--- src/rtl/count_ctrl_pkg.sv ---
// count_ctrl_pkg: shared types and default sizes for the count_ctrl block.
// Holds the controller state encoding and the default counter/repeat widths.
package count_ctrl_pkg;

  localparam int COUNT_WIDTH_DEF = 4;
  localparam int REPS_W_DEF      = 3;

  typedef enum logic [1:0] {
    ST_IDLE = 2'd0,
    ST_LOAD = 2'd1,
    ST_RUN  = 2'd2,
    ST_DONE = 2'd3
  } state_e;

endpackage

--- src/rtl/count_ctrl_counter4.sv ---
// counter4: loadable up/down counter datapath used by count_ctrl.
// Ports:
//   clk      - system clock, all updates on posedge
//   reset    - synchronous active-high reset, clears count
//   load     - load load_val (has priority over en)
//   load_val - value loaded when load=1
//   en       - step the counter by one in the direction given by up
//   up       - 1: increment, 0: decrement
//   count    - current counter value (registered)
module counter4 #(
  parameter int WIDTH = 4
) (
  input  logic             clk,
  input  logic             reset,
  input  logic             load,
  input  logic [WIDTH-1:0] load_val,
  input  logic             en,
  input  logic             up,
  output logic [WIDTH-1:0] count
);

  logic [WIDTH-1:0] count_q;
  logic [WIDTH-1:0] count_d;

  // next counter value: load wins over step, otherwise hold
  always_comb begin
    count_d = count_q;
    if (load) begin
      count_d = load_val;
    end else if (en) begin
      if (up) begin
        count_d = count_q + WIDTH'(1);
      end else begin
        count_d = count_q - WIDTH'(1);
      end
    end else begin
      count_d = count_q;
    end
  end

  // counter register with synchronous reset
  always_ff @(posedge clk) begin
    if (reset) begin
      count_q <= '0;
    end else begin
      count_q <= count_d;
    end
  end

  assign count = count_q;

endmodule

--- src/rtl/count_ctrl.sv ---
// count_ctrl: sequences a counting job of (reps+1) passes over 0..limit,
// counting up or down, with abort and one-cycle wrap/done pulses.
// Ports:
//   clk, reset         - system clock, synchronous active-high reset
//   start              - request a job (accepted only in IDLE with abort=0)
//   limit, reps, up    - job parameters, latched when a start is accepted
//   abort              - terminate the job while in LOAD or RUN
//   count              - current counter value
//   busy               - high in LOAD and RUN
//   wrap               - high on the last cycle of each pass
//   pass_cnt           - 0-based index of the current pass
//   done               - one-cycle pulse on normal completion
module count_ctrl
  import count_ctrl_pkg::*;
#(
  parameter int WIDTH  = COUNT_WIDTH_DEF,
  parameter int REPS_W = REPS_W_DEF
) (
  input  logic              clk,
  input  logic              reset,
  input  logic              start,
  input  logic [WIDTH-1:0]  limit,
  input  logic [REPS_W-1:0] reps,
  input  logic              up,
  input  logic              abort,
  output logic [WIDTH-1:0]  count,
  output logic              busy,
  output logic              wrap,
  output logic [REPS_W-1:0] pass_cnt,
  output logic              done
);

  state_e            state_q, state_d;
  logic [WIDTH-1:0]  limit_q, limit_d;
  logic [REPS_W-1:0] reps_q, reps_d;
  logic              up_q, up_d;
  logic [REPS_W-1:0] pass_q, pass_d;

  logic              cnt_load_s;
  logic              cnt_en_s;
  logic [WIDTH-1:0]  start_val_s;
  logic [WIDTH-1:0]  end_val_s;
  logic              at_end_s;
  logic [WIDTH-1:0]  count_s;

  // Every pass starts at one end of 0..limit and finishes at the other.
  assign start_val_s = up_q ? {WIDTH{1'b0}} : limit_q;
  assign end_val_s   = up_q ? limit_q : {WIDTH{1'b0}};
  assign at_end_s    = (count_s == end_val_s);

  counter4 #(
    .WIDTH(WIDTH)
  ) u_counter (
    .clk      (clk),
    .reset    (reset),
    .load     (cnt_load_s),
    .load_val (start_val_s),
    .en       (cnt_en_s),
    .up       (up_q),
    .count    (count_s)
  );

  // next-state, parameter latching and counter control
  always_comb begin
    state_d    = state_q;
    limit_d    = limit_q;
    reps_d     = reps_q;
    up_d       = up_q;
    pass_d     = pass_q;
    cnt_load_s = 1'b0;
    cnt_en_s   = 1'b0;
    case (state_q)
      ST_IDLE: begin
        if (start && !abort) begin
          limit_d = limit;
          reps_d  = reps;
          up_d    = up;
          pass_d  = '0;
          state_d = ST_LOAD;
        end else begin
          state_d = ST_IDLE;
        end
      end
      ST_LOAD: begin
        // an abort here leaves the counter untouched
        if (abort) begin
          state_d = ST_IDLE;
        end else begin
          cnt_load_s = 1'b1;
          state_d    = ST_RUN;
        end
      end
      ST_RUN: begin
        if (abort) begin
          state_d = ST_IDLE;
        end else if (at_end_s) begin
          if (pass_q == reps_q) begin
            state_d = ST_DONE;
          end else begin
            // next pass reloads the start value, so each pass is limit+1 cycles
            pass_d     = pass_q + REPS_W'(1);
            cnt_load_s = 1'b1;
            state_d    = ST_RUN;
          end
        end else begin
          cnt_en_s = 1'b1;
          state_d  = ST_RUN;
        end
      end
      ST_DONE: begin
        state_d = ST_IDLE;
      end
      default: begin
        state_d = ST_IDLE;
      end
    endcase
  end

  // state and job-parameter registers with synchronous reset
  always_ff @(posedge clk) begin
    if (reset) begin
      state_q <= ST_IDLE;
      limit_q <= '0;
      reps_q  <= '0;
      up_q    <= 1'b0;
      pass_q  <= '0;
    end else begin
      state_q <= state_d;
      limit_q <= limit_d;
      reps_q  <= reps_d;
      up_q    <= up_d;
      pass_q  <= pass_d;
    end
  end

  assign count    = count_s;
  assign busy     = (state_q == ST_LOAD) || (state_q == ST_RUN);
  assign wrap     = (state_q == ST_RUN) && at_end_s;
  assign pass_cnt = pass_q;
  assign done     = (state_q == ST_DONE);

endmodule

--- config.mk ---
export PLATFORM = ihp-sg13g2
export DESIGN_NAME = count_ctrl
export DESIGN_NICKNAME = d
export VERILOG_FILES = /design/src/rtl/count_ctrl_pkg.sv /design/src/rtl/count_ctrl_counter4.sv /design/src/rtl/count_ctrl.sv
export SDC_FILE = /design/constraint.sdc
export NUM_CORES = 1
export LEC_CHECK = 0
export BUFFER_PORTS_ARGS = -buffer_cell sg13g2_buf_2
export CORE_MARGIN = 25
export CORE_UTILIZATION = 50
export DETAILED_ROUTE_END_ITERATION = 12
export GPL_TIMING_DRIVEN = 0
export PLACE_DENSITY = 0.84
export SLEW_MARGIN = 5
export SYNTH_ARGS = -nofsm -noshare
export SYNTH_HDL_FRONTEND = slang
export SYNTH_SLANG_ARGS = --single-unit
--- constraint.sdc ---
create_clock -name clk -period 3.2 [get_ports clk]
set_input_delay 0.16 -clock clk [delete_from_list [all_inputs] [get_ports clk]]
set_output_delay 0.16 -clock clk [all_outputs]
set_load 0.05 [all_outputs]
--- ihp-sg13g2_excerpts/config.mk ---
# From ihp-sg13g2/config.mk (excerpt)
# A value set with ?= is a default, which the design's own settings replace.
export DONT_USE_CELLS += \
sg13g2_lgcp_1 \
sg13g2_sighold \
sg13g2_slgcp_1 \
sg13g2_dfrbp_2
export MIN_ROUTING_LAYER    ?= Metal2
export MAX_ROUTING_LAYER    ?= Metal5
--- ihp-sg13g2_excerpts/tech.lef ---
# From ihp-sg13g2/lef/sg13g2_tech.lef (excerpt)
LAYER Metal2
  TYPE ROUTING ;
  DIRECTION VERTICAL ;
  PITCH 0.48 ;
  WIDTH 0.20 ;
END Metal2
LAYER Metal3
  TYPE ROUTING ;
  DIRECTION HORIZONTAL ;
  PITCH 0.42 ;
  WIDTH 0.20 ;
END Metal3
LAYER Metal4
  TYPE ROUTING ;
  DIRECTION VERTICAL ;
  PITCH 0.48 ;
  WIDTH 0.20 ;
END Metal4
LAYER Metal5
  TYPE ROUTING ;
  DIRECTION HORIZONTAL ;
  PITCH 0.42 ;
  WIDTH 0.20 ;
END Metal5
# From ihp-sg13g2/lef/sg13g2_stdcell.lef (excerpt)
SITE CoreSite
  CLASS CORE ;
  SIZE 0.48 BY 3.78 ;
END CoreSite
--- ihp-sg13g2_excerpts/setRC.tcl ---
# From ihp-sg13g2/setRC.tcl (excerpt)
# kohm/um and pF/um, for estimates until the routed wires are extracted.
set_layer_rc -layer Metal2 -resistance 2.53519E-03 -capacitance 1.69121E-04
set_layer_rc -layer Metal3 -resistance 1.54329E-03 -capacitance 1.82832E-04
set_layer_rc -layer Metal4 -resistance 6.31424E-04 -capacitance 1.66454E-04
set_layer_rc -layer Metal5 -resistance 6.84051E-04 -capacitance 8.57431E-05
set_wire_rc -signal -resistance 2.07259E-03 -capacitance 1.73072E-04
set_wire_rc -clock -resistance 2.48603E-03 -capacitance 1.44812E-04
--- ihp-sg13g2_excerpts/cells.lib ---
/* An excerpt, not the whole library; the values are those that the flow read. Cells: for some kinds
   of gate, the type with the most total area after synthesis of the first run. Some cells of the
   worst setup path after layout of the first run are included. Some of that path's arcs have their
   delay table, with only the index points near the path's slews and loads. Further tables are
   examples, with their first few index points only. Everything else is left out. */
/* ihp-sg13g2/lib/sg13g2_stdcell_typ_1p20V_25C.lib */
library (sg13g2_stdcell_typ_1p20V_25C) {
  delay_model : table_lookup;
  capacitive_load_unit (1,pf);
  leakage_power_unit : "1pW";
  time_unit : "1ns";
  voltage_unit : "1V";
  input_threshold_pct_fall : 50;
  input_threshold_pct_rise : 50;
  nom_temperature : 25;
  nom_voltage : 1.2;
  output_threshold_pct_fall : 50;
  output_threshold_pct_rise : 50;
  slew_lower_threshold_pct_fall : 20;
  slew_lower_threshold_pct_rise : 20;
  slew_upper_threshold_pct_fall : 80;
  slew_upper_threshold_pct_rise : 80;
  operating_conditions (sg13g2_stdcell_typ_1p20V_25C) {
    process : 1;
    temperature : 25;
    voltage : 1.2;
  }
  lu_table_template (TIMING_DELAY_7x7ds1) {
    variable_1 : input_net_transition;
    variable_2 : total_output_net_capacitance;
  }
  power_lut_template (passive_POWER_7x1ds1) {
    variable_1 : input_transition_time;
  }
  cell (sg13g2_a21oi_1) {
    area : 9.072;
    cell_leakage_power : 114.477;
    pin (Y) {
      direction : "output";
      function : "!((A1*A2)+B1)";
    }
    pin (A1) {
      direction : "input";
      capacitance : 0.00301392;
      rise_capacitance : 0.00298592;
      fall_capacitance : 0.00304192;
    }
    pin (A2) {
      direction : "input";
      capacitance : 0.00304949;
      rise_capacitance : 0.00309582;
      fall_capacitance : 0.00300316;
    }
    pin (B1) {
      direction : "input";
      capacitance : 0.00287829;
      rise_capacitance : 0.0029488;
      fall_capacitance : 0.00280779;
    }
  }
  cell (sg13g2_and4_1) {
    area : 14.5152;
    pin (X) {
      direction : "output";
      function : "(A*B*C*D)";
      timing () {
        related_pin : "C";
        timing_sense : positive_unate;
        timing_type : combinational;
        cell_rise (TIMING_DELAY_7x7ds1) {
          index_1 ("0.0186, 0.0966");
          index_2 ("0.001, 0.0234, 0.039");
          values ( \
            "0.135677, 0.218892, 0.264012", \
            "0.163985, 0.247489, 0.292928" \
          );
        }
      }
    }
    pin (A) {
      direction : "input";
      capacitance : 0.00236977;
      rise_capacitance : 0.0023564;
      fall_capacitance : 0.00238314;
    }
    pin (B) {
      direction : "input";
      capacitance : 0.00249579;
      rise_capacitance : 0.00253026;
      fall_capacitance : 0.00246131;
    }
    pin (C) {
      direction : "input";
      capacitance : 0.00249119;
      rise_capacitance : 0.00253497;
      fall_capacitance : 0.00244741;
    }
    pin (D) {
      direction : "input";
      capacitance : 0.00249915;
      rise_capacitance : 0.00255237;
      fall_capacitance : 0.00244592;
    }
  }
  cell (sg13g2_buf_2) {
    area : 9.072;
    pin (X) {
      direction : "output";
      function : "A";
      timing () {
        related_pin : "A";
        timing_sense : positive_unate;
        timing_type : combinational;
        cell_rise (TIMING_DELAY_7x7ds1) {
          index_1 ("0.0186, 0.0966");
          index_2 ("0.001, 0.0468, 0.078, 0.1296");
          values ( \
            "0.0560683, 0.126202, 0.169967, 0.241918", \
            "0.0935084, 0.164723, 0.20844, 0.280341" \
          );
        }
      }
    }
    pin (A) {
      direction : "input";
      capacitance : 0.00261926;
      rise_capacitance : 0.002663;
      fall_capacitance : 0.00257552;
    }
  }
  cell (sg13g2_dfrbpq_1) {
    area : 48.9888;
    cell_leakage_power : 510.516;
    pin (Q) {
      direction : "output";
      function : "IQ";
      timing () {
        related_pin : "CLK";
        timing_sense : non_unate;
        timing_type : rising_edge;
        cell_rise (TIMING_DELAY_7x7ds1) {
          index_1 ("0.0186, 0.0966");
          index_2 ("0.001, 0.0234");
          values ( \
            "0.156312, 0.221556", \
            "0.193883, 0.259702" \
          );
        }
      }
    }
    pin (CLK) {
      direction : "input";
      capacitance : 0.00276968;
      rise_capacitance : 0.00296935;
      fall_capacitance : 0.00253673;
      internal_power () {
        rise_power (passive_POWER_7x1ds1) {
          index_1 ("0.0186, 0.0966, 0.174");
          values ( \
            "0.0110468, 0.0106605, 0.0106869" \
          );
        }
      }
    }
    pin (D) {
      direction : "input";
      capacitance : 0.00141962;
      rise_capacitance : 0.00140953;
      fall_capacitance : 0.00142972;
    }
    pin (RESET_B) {
      direction : "input";
      capacitance : 0.00508666;
      rise_capacitance : 0.00509659;
      fall_capacitance : 0.00507838;
    }
    ff (IQ,IQN) {
      clear : "RESET_B'";
      clocked_on : "CLK";
      next_state : "D";
    }
  }
  cell (sg13g2_nand2_1) {
    area : 7.2576;
    cell_leakage_power : 81.2456;
    pin (Y) {
      direction : "output";
      function : "!(A*B)";
    }
    pin (A) {
      direction : "input";
      capacitance : 0.00288593;
      rise_capacitance : 0.00292764;
      fall_capacitance : 0.00284422;
    }
    pin (B) {
      direction : "input";
      capacitance : 0.00297812;
      rise_capacitance : 0.00309603;
      fall_capacitance : 0.0028602;
    }
  }
  cell (sg13g2_nand2b_1) {
    area : 9.072;
    pin (Y) {
      direction : "output";
      function : "!(!A_N*B)";
      timing () {
        related_pin : "A_N";
        timing_sense : positive_unate;
        timing_type : combinational;
        cell_rise (TIMING_DELAY_7x7ds1) {
          index_1 ("0.0966, 0.174");
          index_2 ("0.001, 0.0234");
          values ( \
            "0.0854411, 0.151485", \
            "0.106475, 0.173123" \
          );
        }
      }
    }
    pin (A_N) {
      direction : "input";
      capacitance : 0.00224218;
      rise_capacitance : 0.0022721;
      fall_capacitance : 0.00221226;
    }
    pin (B) {
      direction : "input";
      capacitance : 0.00302537;
      rise_capacitance : 0.00314371;
      fall_capacitance : 0.00290704;
    }
  }
  cell (sg13g2_nor2_1) {
    area : 7.2576;
    cell_leakage_power : 82.9235;
    pin (Y) {
      direction : "output";
      function : "!(A+B)";
      timing () {
        related_pin : "B";
        timing_sense : negative_unate;
        timing_type : combinational;
        cell_rise (TIMING_DELAY_7x7ds1) {
          index_1 ("0.0966, 0.174, 0.3294");
          index_2 ("0.001, 0.0234, 0.039");
          values ( \
            "0.0583183, 0.203188, 0.293381", \
            "0.0706742, 0.236449, 0.327929", \
            "0.0875366, 0.294866, 0.395804" \
          );
        }
      }
    }
    pin (A) {
      direction : "input";
      capacitance : 0.00304068;
      rise_capacitance : 0.00301218;
      fall_capacitance : 0.00306918;
    }
    pin (B) {
      direction : "input";
      capacitance : 0.00291906;
      rise_capacitance : 0.00299277;
      fall_capacitance : 0.00284534;
    }
  }
  cell (sg13g2_o21ai_1) {
    area : 9.072;
    cell_leakage_power : 126.64;
    pin (Y) {
      direction : "output";
      function : "!((A1+A2)*B1)";
    }
    pin (A1) {
      direction : "input";
      capacitance : 0.00337155;
      rise_capacitance : 0.00346418;
      fall_capacitance : 0.00327892;
    }
    pin (A2) {
      direction : "input";
      capacitance : 0.0033406;
      rise_capacitance : 0.00352754;
      fall_capacitance : 0.00315366;
    }
    pin (B1) {
      direction : "input";
      capacitance : 0.00320963;
      rise_capacitance : 0.00329962;
      fall_capacitance : 0.00311964;
    }
  }
}
Word level (Yosys, flattened, before mapping) --
Cells that the tools add are included.
Word-level totals: bits in registers 17, output and inout bits 10
Operators by class: add/subtract/negate cells 3, reduce and logical (&&, ||, !) cells 9, mux-type cells 24, equality and inequality tests 9
Operator list (count):
- 2-to-1 mux 4 bit | 5
- 2-to-1 mux 3 bit | 4
- 2-to-1 mux 1 bit | 9
- inequality test 2 bit (second input constant) | 4
- one-hot mux 2 bit (4 select lines) | 1
- 2-to-1 mux 2 bit | 3
- one-hot mux 3 bit (2 select lines) | 1
- AND reduction 5 bit | 1
- adder 4 x 1 -> 4 bit (second input constant) | 1
- == test 2 bit (second input constant) | 2
- == test 4 bit | 1
- nonzero test 2 bit | 2
- subtractor 4 x 1 -> 4 bit (second input constant) | 1
- adder 3 x 1 -> 3 bit (second input constant) | 1
- == test 3 bit | 1
- == test 2 x 1 -> 1 bit (second input constant) | 1
- logical AND 1 bit | 2
- zero test 2 bit | 1
- one-hot mux 1 bit (2 select lines) | 1
- AND reduction 2 bit | 1
- zero test 1 bit | 1
- logical OR 1 bit | 1

Depth between registers and ports, before layout --
Gate-level depths: netlist of the first run.
depth after elaboration 7, mapped depth 8

By module --
Synthesis of the first run repeated with hierarchy kept, for this count alone.
Unflattened totals: cells, all modules 142, area total of the unflattened synthesis 2023.0 sq um
Modules (own cells, without submodules):
- count_ctrl | seq. area each 636.9 sq um, instances 1, cells an instance 104, area each 1511.4 sq um
- counter4 | seq. area each 196.0 sq um, instances 1, cells an instance 38, area each 511.6 sq um

Least setup slack after synthesis of the first run --
OpenSTA, ideal clock, no wires.
kind reg-to-reg, start point register u_counter.count_q[1] (netlist: u_counter.count[1]), end point register pass_q[2] (netlist: pass_cnt[2]), clock period less this slack 1.326 ns, path slack 1.874 ns, arrival 1.201 ns, required time 3.075 ns, cell stages (with the launch flop) 8, buffers on the path 1, cells stage by stage dfrbpq_1 nand3b_1 and4_1 and4_1 buf_8 and2_2 nand4_1 a21oi_1
On the way: cells in the longest elaborated chain, start to end 3
RTL lines:
- start, declared | RTL line count_ctrl_counter4.sv:22 | logic [WIDTH-1:0] count_q;
- start signal, assigned | RTL line count_ctrl_counter4.sv:46 | count_q <= count_d;
- == test 4 bit | RTL line count_ctrl.sv:49 | assign at_end_s = (count_s == end_val_s);
- inequality test 2 bit (no source line)
- AND reduction 5 bit (no source line)
- end signal, assigned | RTL line count_ctrl.sv:132 | pass_q <= pass_d;
- end, declared | RTL line count_ctrl.sv:37 | logic [REPS_W-1:0] pass_q, pass_d;
Every way passes these cells. A chain may end at the register's enable or synchronous reset.

Worst setup path in the final report of the first run --
start point register up_q, end point output port wrap
On the way: cells in the longest elaborated chain, start to end 3
RTL lines:
- start, declared | RTL line count_ctrl.sv:36 | logic up_q, up_d;
- start signal, assigned | RTL line count_ctrl.sv:131 | up_q <= up_d;
- 2-to-1 mux 4 bit | RTL line count_ctrl.sv:48 | assign end_val_s = up_q ? limit_q : {WIDTH{1'b0}};
- == test 4 bit | RTL line count_ctrl.sv:49
- logical AND 1 bit | RTL line count_ctrl.sv:138 | assign wrap = (state_q == ST_RUN) && at_end_s;
- end, declared | RTL line count_ctrl.sv:28 | output logic wrap,
Every way passes these cells.

Use of the excerpt's cells after synthesis of the first run --
Cells by type:
- dfrbpq_1 | count 17, area 832.8 sq um
- nand2_1 | count 23, area 166.9 sq um
- a21oi_1 | count 17, area 154.2 sq um
- o21ai_1 | count 6, area 54.4 sq um
- nor2_1 | count 7, area 50.8 sq um
- and4_1 | count 3, area 43.5 sq um
- nand2b_1 | count 3, area 27.2 sq um
- other types (26) | count 66, area 745.6 sq um
- all cells | count 142, area 2075.5 sq um

Cell delays on the worst setup path of the routed design of the first run --
Extracted parasitics: loads include the wires, and delays are computed at the effective capacitance, not at the whole load.
Launch: kind reg-to-output, launch clock arrival 0.1992 ns
Arc by arc:
- dfrbpq_1 | pins CLK->Q, edge in and out rise->rise, wire delay to the input 0.0000 ns, slew at the input 0.0685 ns, output load 0.0134 pF, arc delay 0.2166 ns, output arrival 0.4158 ns
- buf_8 | pins A->X, edge in and out rise->rise, wire delay to the input 0.0003 ns, slew at the input 0.0632 ns, output load 0.0135 pF, arc delay 0.0824 ns, output arrival 0.4985 ns
- buf_1 | pins A->X, edge in and out rise->rise, wire delay to the input 0.0001 ns, slew at the input 0.0223 ns, output load 0.0283 pF, arc delay 0.1306 ns, output arrival 0.6292 ns
- nand2b_1 | pins A_N->Y, edge in and out rise->rise, wire delay to the input 0.0002 ns, slew at the input 0.1212 ns, output load 0.0037 pF, arc delay 0.1002 ns, output arrival 0.7296 ns
- and4_1 | pins C->X, edge in and out rise->rise, wire delay to the input 0.0000 ns, slew at the input 0.0471 ns, output load 0.0189 pF, arc delay 0.2121 ns, output arrival 0.9417 ns
- nand3_1 | pins B->Y, edge in and out rise->fall, wire delay to the input 0.0004 ns, slew at the input 0.0994 ns, output load 0.0162 pF, arc delay 0.1775 ns, output arrival 1.1196 ns
- nor2_1 | pins B->Y, edge in and out fall->rise, wire delay to the input 0.0002 ns, slew at the input 0.1600 ns, output load 0.0038 pF, arc delay 0.0889 ns, output arrival 1.2086 ns
- buf_2 | pins A->X, edge in and out rise->rise, wire delay to the input 0.0000 ns, slew at the input 0.0733 ns, output load 0.0527 pF, arc delay 0.1609 ns, output arrival 1.3696 ns
End of the path: arrival 1.3704 ns, required time 3.0400 ns, path slack 1.6696 ns

==> results.md, run 1 <==
* Fmax achieved at 653 MHz
* Total power draw at 437 µW
* Cts repair resizes at 0
* Distinct cells, synth at 33
* Cells after DPL at 185
* Clock skew at 16.3 ps
* Vias at 1113
* GRT overflow at 0
* DP HPWL at 3.50 mm
* Final WS setup at 1670 ps
* Power density cells at 176 mW/mm²
* Ys Warns at 1
* Area Overhead vs Synth at 19.8%
* Clock share of power at 0.198
* Initial antenna violation count at 0
* Core Box Area at 0.00386 mm²
* Final cycle utilization of the critical path at 0.478
* Num CTS Buffers at 5
* Worst Max-Slew Pin Slew at 285 ps
* Post-CTS setup repair buffer count at 0
* Fin crit period at 1530 ps
* RSZ-0062 raised after global routing: no
* CTS Buffer Depth at 2
* Drt total wl at 4.35 mm
* Final Cell Area at 0.00249 mm²
* Final setup vio count at 0
* DP Worst Slack at 1770 ps
* ANT nets after route at 0
* Max-fanout violation count at 0
* Yosys reg bits at 17
* Xor/xnor share of the synthesized area at 0.0350
* DR pass1 iterations at 4
* Worst hold path class: in2reg
* Maxcap violations at 0
* Final Hold Vio Count at 0
* Internal at 349 µW
* Die ar. at 0.0131 mm²
* Required @ worst endpoint at 3040 ps
* Gpl congestion at 0.466
* I/O pins at 22
* Layout fillers at 220
* Logic pwr share at 0.122
* Slew Limit Fails at 0
* Worst-Skew Late Latency at 200 ps
* Rows at 16
* Critical Path Start Type: flip-flop
* Crit Path Class: reg2out
* Peak VDD IR at 1720 µV
* Syn_area_per_cell at 14.6 µm²
* Layout Cells excl Fill at 193
* DRC Markers at 0
* CTS tree: done
* GR Util All Layers at 0.0507
* H-tree depth at 2
* Clock-pin transition on the worst setup and hold timing paths at 70 ps
* Mux cell area share after synthesis at 0.0175
* Gate Count Post-Synth at 142
* Outcome: finished clean
* Sw Ratio at 0.202
* Vias per inst at 5.77
* First-pass GRT wire length at 7.10 mm
* Main combinational cell family by area after synthesis: simple AND/OR/NAND/NOR gates
* DR WL/cell at 22.5 µm
* TAP cells at 0
* Port Buffers at 20
* Clock sinks at 17
* Diodes inserted at 0
* Setup TNS at 0 ps
* Critical path capture point type: primary output
* Initial Utilization at 0.538
* Slew HR at 0.886
* Final #Nets at 204
* Critical path peak fanout at 8
* DIE WIDTH at 114 µm
* Die Height at 114 µm
* Post-synthesis sequential area ratio at 0.401
* Post-layout util at 0.644
* Drt initial violations at 123
* Largest net degree at the start of global routing at 9
* CTS Hold Bufs at 0
* Flop pwr share at 0.680
* Compound-Gate Fraction of Synth Area at 0.182
* Simple-Gate Fraction of Synth Area at 0.302
* Share of post-route cells with drive strength above 1 at 0.187
* Critical Path AT at 1370 ps
* Placed cell area at 0.00242 mm²
* Hold_ws at 137 ps
* CTS root buf: buf_2
* Vias in the first global route at 1119
* Leakage dissipation at 94.6 nW
* Mapped Area at 0.00208 mm²
* NetSw at 88.1 µW
Yosys cell counts, drive strengths merged:
cell type,count,area share
a21o,4,0.025
a21oi,20,0.095
a221oi,2,0.014
a22oi,4,0.021
and2,6,0.027
and3,1,0.0061
and4,3,0.021
buf,7,0.044
dfrbpq,17,0.40
inv,6,0.016
mux2,2,0.017
nand2,23,0.080
nand2b,4,0.020
nand3,5,0.022
nand3b,4,0.024
nand4,2,0.010
nor2,8,0.030
nor2b,5,0.022
nor3,2,0.0087
nor4,1,0.010
o21ai,6,0.026
or2,3,0.013
or3,1,0.0061
tiehi,1,0.0035
xnor2,3,0.021
xor2,2,0.014
power groups by stage:
stage | Combinational, mW | Clock, mW | Sequential, mW
detailed placement | 0.0521 | 0 | 0.302
floorplan | 0.0345 | 0 | 0.303
CTS | 0.0525 | 0.0877 | 0.297
finish | 0.0533 | 0.0863 | 0.297
global route | 0.0592 | 0.0993 | 0.297
global placement | 0.0477 | 0 | 0.302
critical path, cell delays in order, from the launching register on:
cell      delay, ps
dfrbpq_1        220
buf_8            80
buf_1           130
nand2b_1        100
and4_1          210
nand3_1         180
nor2_1           90
buf_2           160
kinds of logic after synthesis:
group                  Yosys count
multiplexers                     2
buffers and inverters           13
other                            1
XOR/XNOR                         5
flip-flops                      17
AND/OR/NAND/NOR                 68
AO/OA/AOI/OAI                   36
sequential cells by signal, indices dropped and copies added (netlist names):
name / count
state_q: 2
limit_q: 4
pass_cnt: 3
up_q: 1
u_counter.count: 4
reps_q: 3
worst paths after layout:
kind | from | end | slack [ps] | cells past startpoint
max | up_q | wrap | 1670 | 7
min | limit[0] | limit_q[0] | 140 | 3
max reg2reg | up_q | pass_cnt[2] | 1710 | 9
min reg2reg | reps_q[2] | reps_q[2] | 320 | 2
per-layer routing:
metal | routed length, µm | global-route usage
Metal5 | 0 | 0
Metal4 | 289 | 0.00185
Metal3 | 1690 | 0.0672
Metal2 | 2370 | 0.143
layout make-up:
class,count,area [µm²],share of cell area
Multi-Input combinational cell,111,1110,0.447
Sequential cell,17,833,0.335
Timing Repair Buffer,27,232,0.0934
Tie cell,17,123,0.0496
Buffer,7,90.7,0.0365
Clock buffer,5,45.4,0.0182
Inverter,6,32.7,0.0131
Clock inverter,3,16.3,0.00657
cell usage in the layout, fill, tap and decap left out, drive strengths merged, types with 5 or more instances in the layout:
cell type / instances
inv: 9
nor2: 8
tiehi: 17
dfrbpq: 17
nor2b: 5
a21oi: 20
o21ai: 6
and2: 6
nand3: 5
buf: 39
nand2: 23
Power figures use the tool's default switching activity.
==> inputs of run 2 (changes only) <==
Settings changed: ABC_AREA from default to 1, PLACE_DENSITY 0.84 to 0.87.
Clock period 3.2 ns to 1.3 ns, I/O delays scaled along.
==> run 2 against run 1 <==
First-iteration DRC count fell by 0.81%. Routed wire length fell by 1.6%. Cell count rose by 6.7%. Clock skew fell by 1.6 ps. Non-clock buffer count rose by 1.
==> results.md, run 2 <==
* Outcome: finished clean
* CTS root buf: buf_2
* Drt initial violations at 122
* Port Buffers at 21
* Crit path max-delay cell type: dfrbpq_2
* DR pass1 iterations at 4
* Layout fillers at 204
* Critical Path AT at 1270 ps
* Required @ worst endpoint at 1370 ps
* Num CTS Buffers at 5
* Post-layout util at 0.653
* Worst Hold Path Cells at 2
* Critical path capture point type: flip-flop
* Worst-Skew Late Latency at 200 ps
* Vias at 1177
* Hold endpoint: pass_cnt[2]
* Clock sinks at 17
* Count leader, synth: nand2_1
* Most common cell after layout, fill and taps aside: buf_2
* Top post-synthesis cells by area: dfrbpq_1, nand2_1, nand3_1
* Metal3 WL post-DR at 1.62 mm
* Worst r2r dst: pass_cnt[2]
* Final Hold Vio Count at 0
* First-pass GRT wire length at 6.71 mm
* Vias in the first global route at 1086
* Leakage dissipation at 96.1 nW
* Ys Warns at 1
* Peak VDD IR at 4500 µV
* Maxcap violations at 0
* CTS Buffer Depth at 2
* Flop pwr share at 0.654
* Sw Ratio at 0.221
* Critical-path cell list: buf_8 > buf_4 > nand3_1 > nand2_1 > nand3_1 > nor2b_2 > nand2_2 > nand2_1 > nand3_1 > a21oi_1
* Share of post-route cells with drive strength above 1 at 0.257
* Clock-pin transition on the worst setup and hold timing paths at 50 ps
* Drt total wl at 4.28 mm
* Yosys top cell by area: dfrbpq_1
* Area of the multi-input gates at 0.00106 mm²
* Crit Path Class: reg2reg
* R2R depth at 10
* Logic pwr share at 0.159
* FF-to-FF setup slack at 100 ps
* Initial antenna violation count at 0
* Largest net degree at the start of global routing at 9
* Initial Utilization at 0.536
* CP dominant cell by count: nand3_1
* Top post-synthesis cells by count: nand2_1, nand3_1, dfrbpq_1
* NetSw at 253 µW
* I/O pins at 22
* Max-fanout violation count at 0
* Critical path peak fanout at 8
* DR WL/cell at 20.8 µm
* RSZ-0062 raised after global routing: yes
* ANT nets after route at 0
* CTS tree: done
* Fmax achieved at 832 MHz
* Die ar. at 0.0131 mm²
* Top cell type's share of synthesized area at 0.403
* Fin crit period at 1200 ps
* Mapped Area at 0.00207 mm²
* Gate Count Post-Synth at 152
* Worst Max-Slew Pin Slew at 185 ps
* TAP cells at 0
* Most frequent cells in the layout: buf_2, nand2_1, nand3_1, inv_1, tiehi
* Distinct cells, synth at 22
* Final cycle utilization of the critical path at 0.924
* CP delay by family, top: simple AND/OR/NAND/NOR gates
* Final setup vio count at 0
* GR Util All Layers at 0.0486
* Critical Path Start Type: flip-flop
* WP buf/inv at 2
* Area Overhead vs Synth at 21.9%
* Largest stage delay on the critical path at 220 ps
* Post-synthesis sequential area ratio at 0.403
* WL Metal4 at 392 µm
* Diodes inserted at 0
* Power density cells at 453 mW/mm²
* DIE WIDTH at 114 µm
* GRT overflow at 0
* Yosys reg bits at 17
* Gpl congestion at 0.467
* DRC Markers at 0
* Slew HR at 0.926
* Slew Limit Fails at 0
* Rows at 16
* Worst hold path class: in2reg
* Core Box Area at 0.00386 mm²
* Clock skew at 14.6 ps
* Internal at 890 µW
* Total power draw at 1.14 mW
* Metal2 wire length at 2.27 mm
* Die Height at 114 µm
* DP HPWL at 3.34 mm
* Vias per inst at 5.71
* Register Area at 835 µm²
* Reg2reg start: up_q
* Clock share of power at 0.187
* H-tree depth at 2
* Final #Nets at 217
* Syn_area_per_cell at 13.6 µm²
* Hold path startpoint: reset
* Ys flop type: dfrbpq_1
## run 2: changes by cell type after synthesis, moves of 4 or more
cell      change
nand3_1      +14
inv_1         +9
nor2_1        +7
xnor2_1       +6
a21oi_1       -5
and2_1        -5
nor2b_2       +5
nor3_2        +5
a22oi_1       -4
nand2_2       +4
nand3b_1      -4
nor2b_1       -4
## run 2: kinds of logic after synthesis
family          after synthesis  share of synthesized area
xor+xnor                     10                     0.0702
compound gates               21                     0.0921
buf+inv                      24                     0.0816
other cells                   1                    0.00351
flops                        17                      0.403
simple gates                 79                      0.350
## run 2: per-layer routing
metal	vias up	global-route usage	part of all wire
Metal1	589	-	-
Metal3	71	0.0678	0.38
Metal2	517	0.135	0.53
Metal4	0	0	0.092
Metal5	-	0	0
## run 2: timing repair
action | 4_1_cts | 5_1_grt
endpoints found under the hold margin | 0 | 1
pin swaps | 0 | 3
endpoints found under the setup margin | 7 | 8
setup buffers | 0 | 3
hold buffers | 0 | 1
resized for setup | 2 | 2
## run 2: worst max path at each step
stage	from	endpoint	slack, ps	cells past startpoint
floorplan	u_counter.count[2]	u_counter.count[0]	170	9
global placement	up_q	u_counter.count[1]	160	9
detailed placement	up_q	u_counter.count[2]	-80	11
CTS	up_q	pass_cnt[2]	20	10
global route	up_q	pass_cnt[2]	-30	10
finish	up_q	pass_cnt[2]	100	10
## run 2: power groups by stage
stage	Combinational (mW)	Sequential (mW)	Clock, mW
2_1_floorplan	0.112	0.766	0
3_3_place_gp	0.156	0.759	0
3_5_place_dp	0.169	0.760	0
4_1_cts	0.171	0.748	0.217
5_1_grt	0.202	0.748	0.242
6_report	0.182	0.747	0.214
## run 2: cell type report
type	instances	share of cell area
Multi-Input combinational cell	110	0.420
Sequential cell	17	0.331
Timing Repair Buffer	30	0.109
Tie cell	17	0.0489
Inverter	19	0.0453
Buffer	5	0.0216
Clock buffer	5	0.0180
Clock inverter	3	0.00647
## run 2: through the flow
| step | setup TNS (ps) | worst slack, ps | area [µm²] | hold WS, ps | std cells |
|---|---|---|---|---|---|
| 5_1_grt | -37.3 | -26.8 | 2520 | 0.461 | 206 |
| 3_5_place_dp | -359 | -79.7 | 2410 | 216 | 194 |
| 4_1_cts | 0 | 18.7 | 2480 | 0.462 | 202 |
| 3_3_place_gp | 0 | 163 | 2380 | 217 | 189 |
| 2_1_floorplan | 0 | 170 | 2180 | 118 | 168 |
| 6_report | 0 | 98.5 | 2520 | 11.5 | 206 |
==> inputs of run 3 (changes only) <==
Settings changed: ABC_AREA 1 to 0, CORE_MARGIN 25 to 17.
==> run 3 against run 2 <==
Power is 4.8% lower. Clock skew is 9.5 ps lower. Routed wire length is 1.4% lower. Die area shrank 26%. Critical path depth is 2 lower. Utilization increased by 1.8 points. Worst setup slack worse by 65 ps. Clock power fell by 2%. Non-clock buffer count up 7. Via count fell by 1.1%. Cell count fell by 2.4%. Critical endpoint is now pass_cnt[0].
==> results.md, run 3 (synthesized netlist as in run 1, its figures left out) <==
* DP HPWL at 3.19 mm
* Internal at 869 µW
* Logic pwr share at 0.134
* R2R depth at 8
* Final #Nets at 212
* Final cycle utilization of the critical path at 0.974
* DIE WIDTH at 98.4 µm
* Reg2reg start: up_q
* Area Overhead vs Synth at 24.8%
* Setup TNS at 0 ps
* Die Height at 98.4 µm
* Fin crit period at 1270 ps
* Crit path max-delay cell type: dfrbpq_2
* Drt total wl at 4.23 mm
* Required @ worst endpoint at 1370 ps
* Initial antenna violation count at 0
* Final WS setup at 33.3 ps
* Worst Max-Slew Pin Slew at 298 ps
* Layout Cells excl Fill at 201
* Gpl congestion at 0.490
* Clock sinks at 17
* Critical Path Start Type: flip-flop
* Largest stage delay on the critical path at 210 ps
* Power density cells at 420 mW/mm²
* Critical path depth at 8
* DP Worst Slack at -107 ps
* Crit Path Class: reg2reg
* Hold_ws at 38.9 ps
* Critical Path AT at 1330 ps
* Layout fillers at 198
* Max-fanout violation count at 0
* H-tree depth at 2
* WP buf/inv at 2
* RSZ-0062 raised after global routing: yes
* Port Buffers at 20
* DR pass1 iterations at 4
* NetSw at 218 µW
* Final setup vio count at 0
* Share of post-route cells with drive strength above 1 at 0.234
* GR Util All Layers at 0.0647
* Clock skew at 5.07 ps
* DR WL/cell at 21.0 µm
* Most frequent cells in the layout: buf_2, nand2_1, tiehi, a21oi_1, buf_1
* Slew HR at 0.881
* Final Hold Vio Count at 0
* Initial Utilization at 0.538
* Fmax achieved at 789 MHz
* Worst r2r dst: pass_cnt[0]
* ANT nets after route at 0
* Vias in the first global route at 1050
* CTS root buf: buf_2
* TAP cells at 0
* Rows at 16
* Drt initial violations at 161
* Num CTS Buffers at 5
* Largest net degree at the start of global routing at 9
* Total power draw at 1.09 mW
* Peak VDD IR at 4140 µV
* Flop pwr share at 0.674
* FF-to-FF setup slack at 30 ps
* Crit path from: up_q
* GRT overflow at 0
* Slew Limit Fails at 0
* Worst Hold Path Cells at 3
* Cells after DPL at 185
* Clock share of power at 0.193
* CP delay by family, top: simple AND/OR/NAND/NOR gates
* First-pass GRT wire length at 6.74 mm
* Critical-path cell list: buf_8 > nand2b_1 > and4_1 > and4_1 > buf_8 > and2_2 > mux2_1 > nor2b_2
* I/O pins at 22
* Worst-Skew Late Latency at 190 ps
* Worst hold path class: in2reg
* DRC Markers at 0
* Outcome: finished clean
* CTS tree: done
* Critical path capture point type: flip-flop
* Maxcap violations at 0
* Most common cell after layout, fill and taps aside: buf_2
* Clock-pin transition on the worst setup and hold timing paths at 60 ps
* Vias at 1164
* Diodes inserted at 0
* Critical Path End: pass_cnt[0]
* Vias per inst at 5.79
* CTS Hold Bufs at 0
* Critical path peak fanout at 8
* Sw Ratio at 0.201
* Core Box Area at 0.00386 mm²
* Leakage dissipation at 92.8 nW
* Die ar. at 0.00969 mm²
* CTS Buffer Depth at 2
-- run 3: cell types whose count changed in the layout (fill, tap and decap cells not counted), moves of 5 or more --
cell     delta
inv_1       -9
nor2_1      -7
buf_1       +6
nand3_1    -14
xnor2_1     -6
nor3_2      -5
and2_1      +5
-- run 3: tightest hold or removal path, delay by kind of cell --
family,cells,cell delay [ps]
buf+inv,1,60
simple gates,1,30
compound gates,1,50
-- run 3: power by group through the flow --
stage	registers, mW	clock network [mW]	logic [mW]
floorplan	0.746	0	0.0849
global placement	0.744	0	0.117
detailed placement	0.744	0	0.127
CTS	0.732	0.214	0.128
global route	0.732	0.236	0.161
finish	0.733	0.209	0.145
-- run 3: through the flow --
step	utilization	instance area (µm²)
6_report	0.671	2590
3_3_place_gp	0.616	2380
5_1_grt	0.671	2590
4_1_cts	0.651	2510
3_5_place_dp	0.629	2430
2_1_floorplan	-	2200
-- run 3: area by class of cell --
type / count / area [µm²] / area share
multi-input combinational: 111 / 1120 / 0.434
sequential: 17 / 840 / 0.324
timing repair buffer: 36 / 341 / 0.132
tie: 17 / 123 / 0.0476
buffer: 6 / 67.1 / 0.0259
clock buffer: 5 / 45.4 / 0.0175
inverter: 6 / 32.7 / 0.0126
clock inverter: 3 / 16.3 / 0.00630
-- run 3: routing by layer --
layer,global-route usage,wire length [µm],vias up
Metal5,0,4,-
Metal4,0,175,2
Metal3,0.0855,1650,40
Metal2,0.187,2390,521
Metal1,-,-,601
-- run 3: worst min path at each step --
| stage | from | end | slack, ps |
|---|---|---|---|
| finish | up | up_q | 40 |
| global route | up | up_q | 30 |
| CTS | up | up_q | 30 |
| detailed placement | reps[0] | reps_q[0] | 240 |
| global placement | limit[2] | limit_q[2] | 240 |
| floorplan | reps[2] | reps_q[2] | 170 |
-- run 3: timing repair --
item                       CTS  global route
pin swaps                    5             7
gates resized for setup      7             7
setup buffers                3             6
setup endpoints to repair    8             7
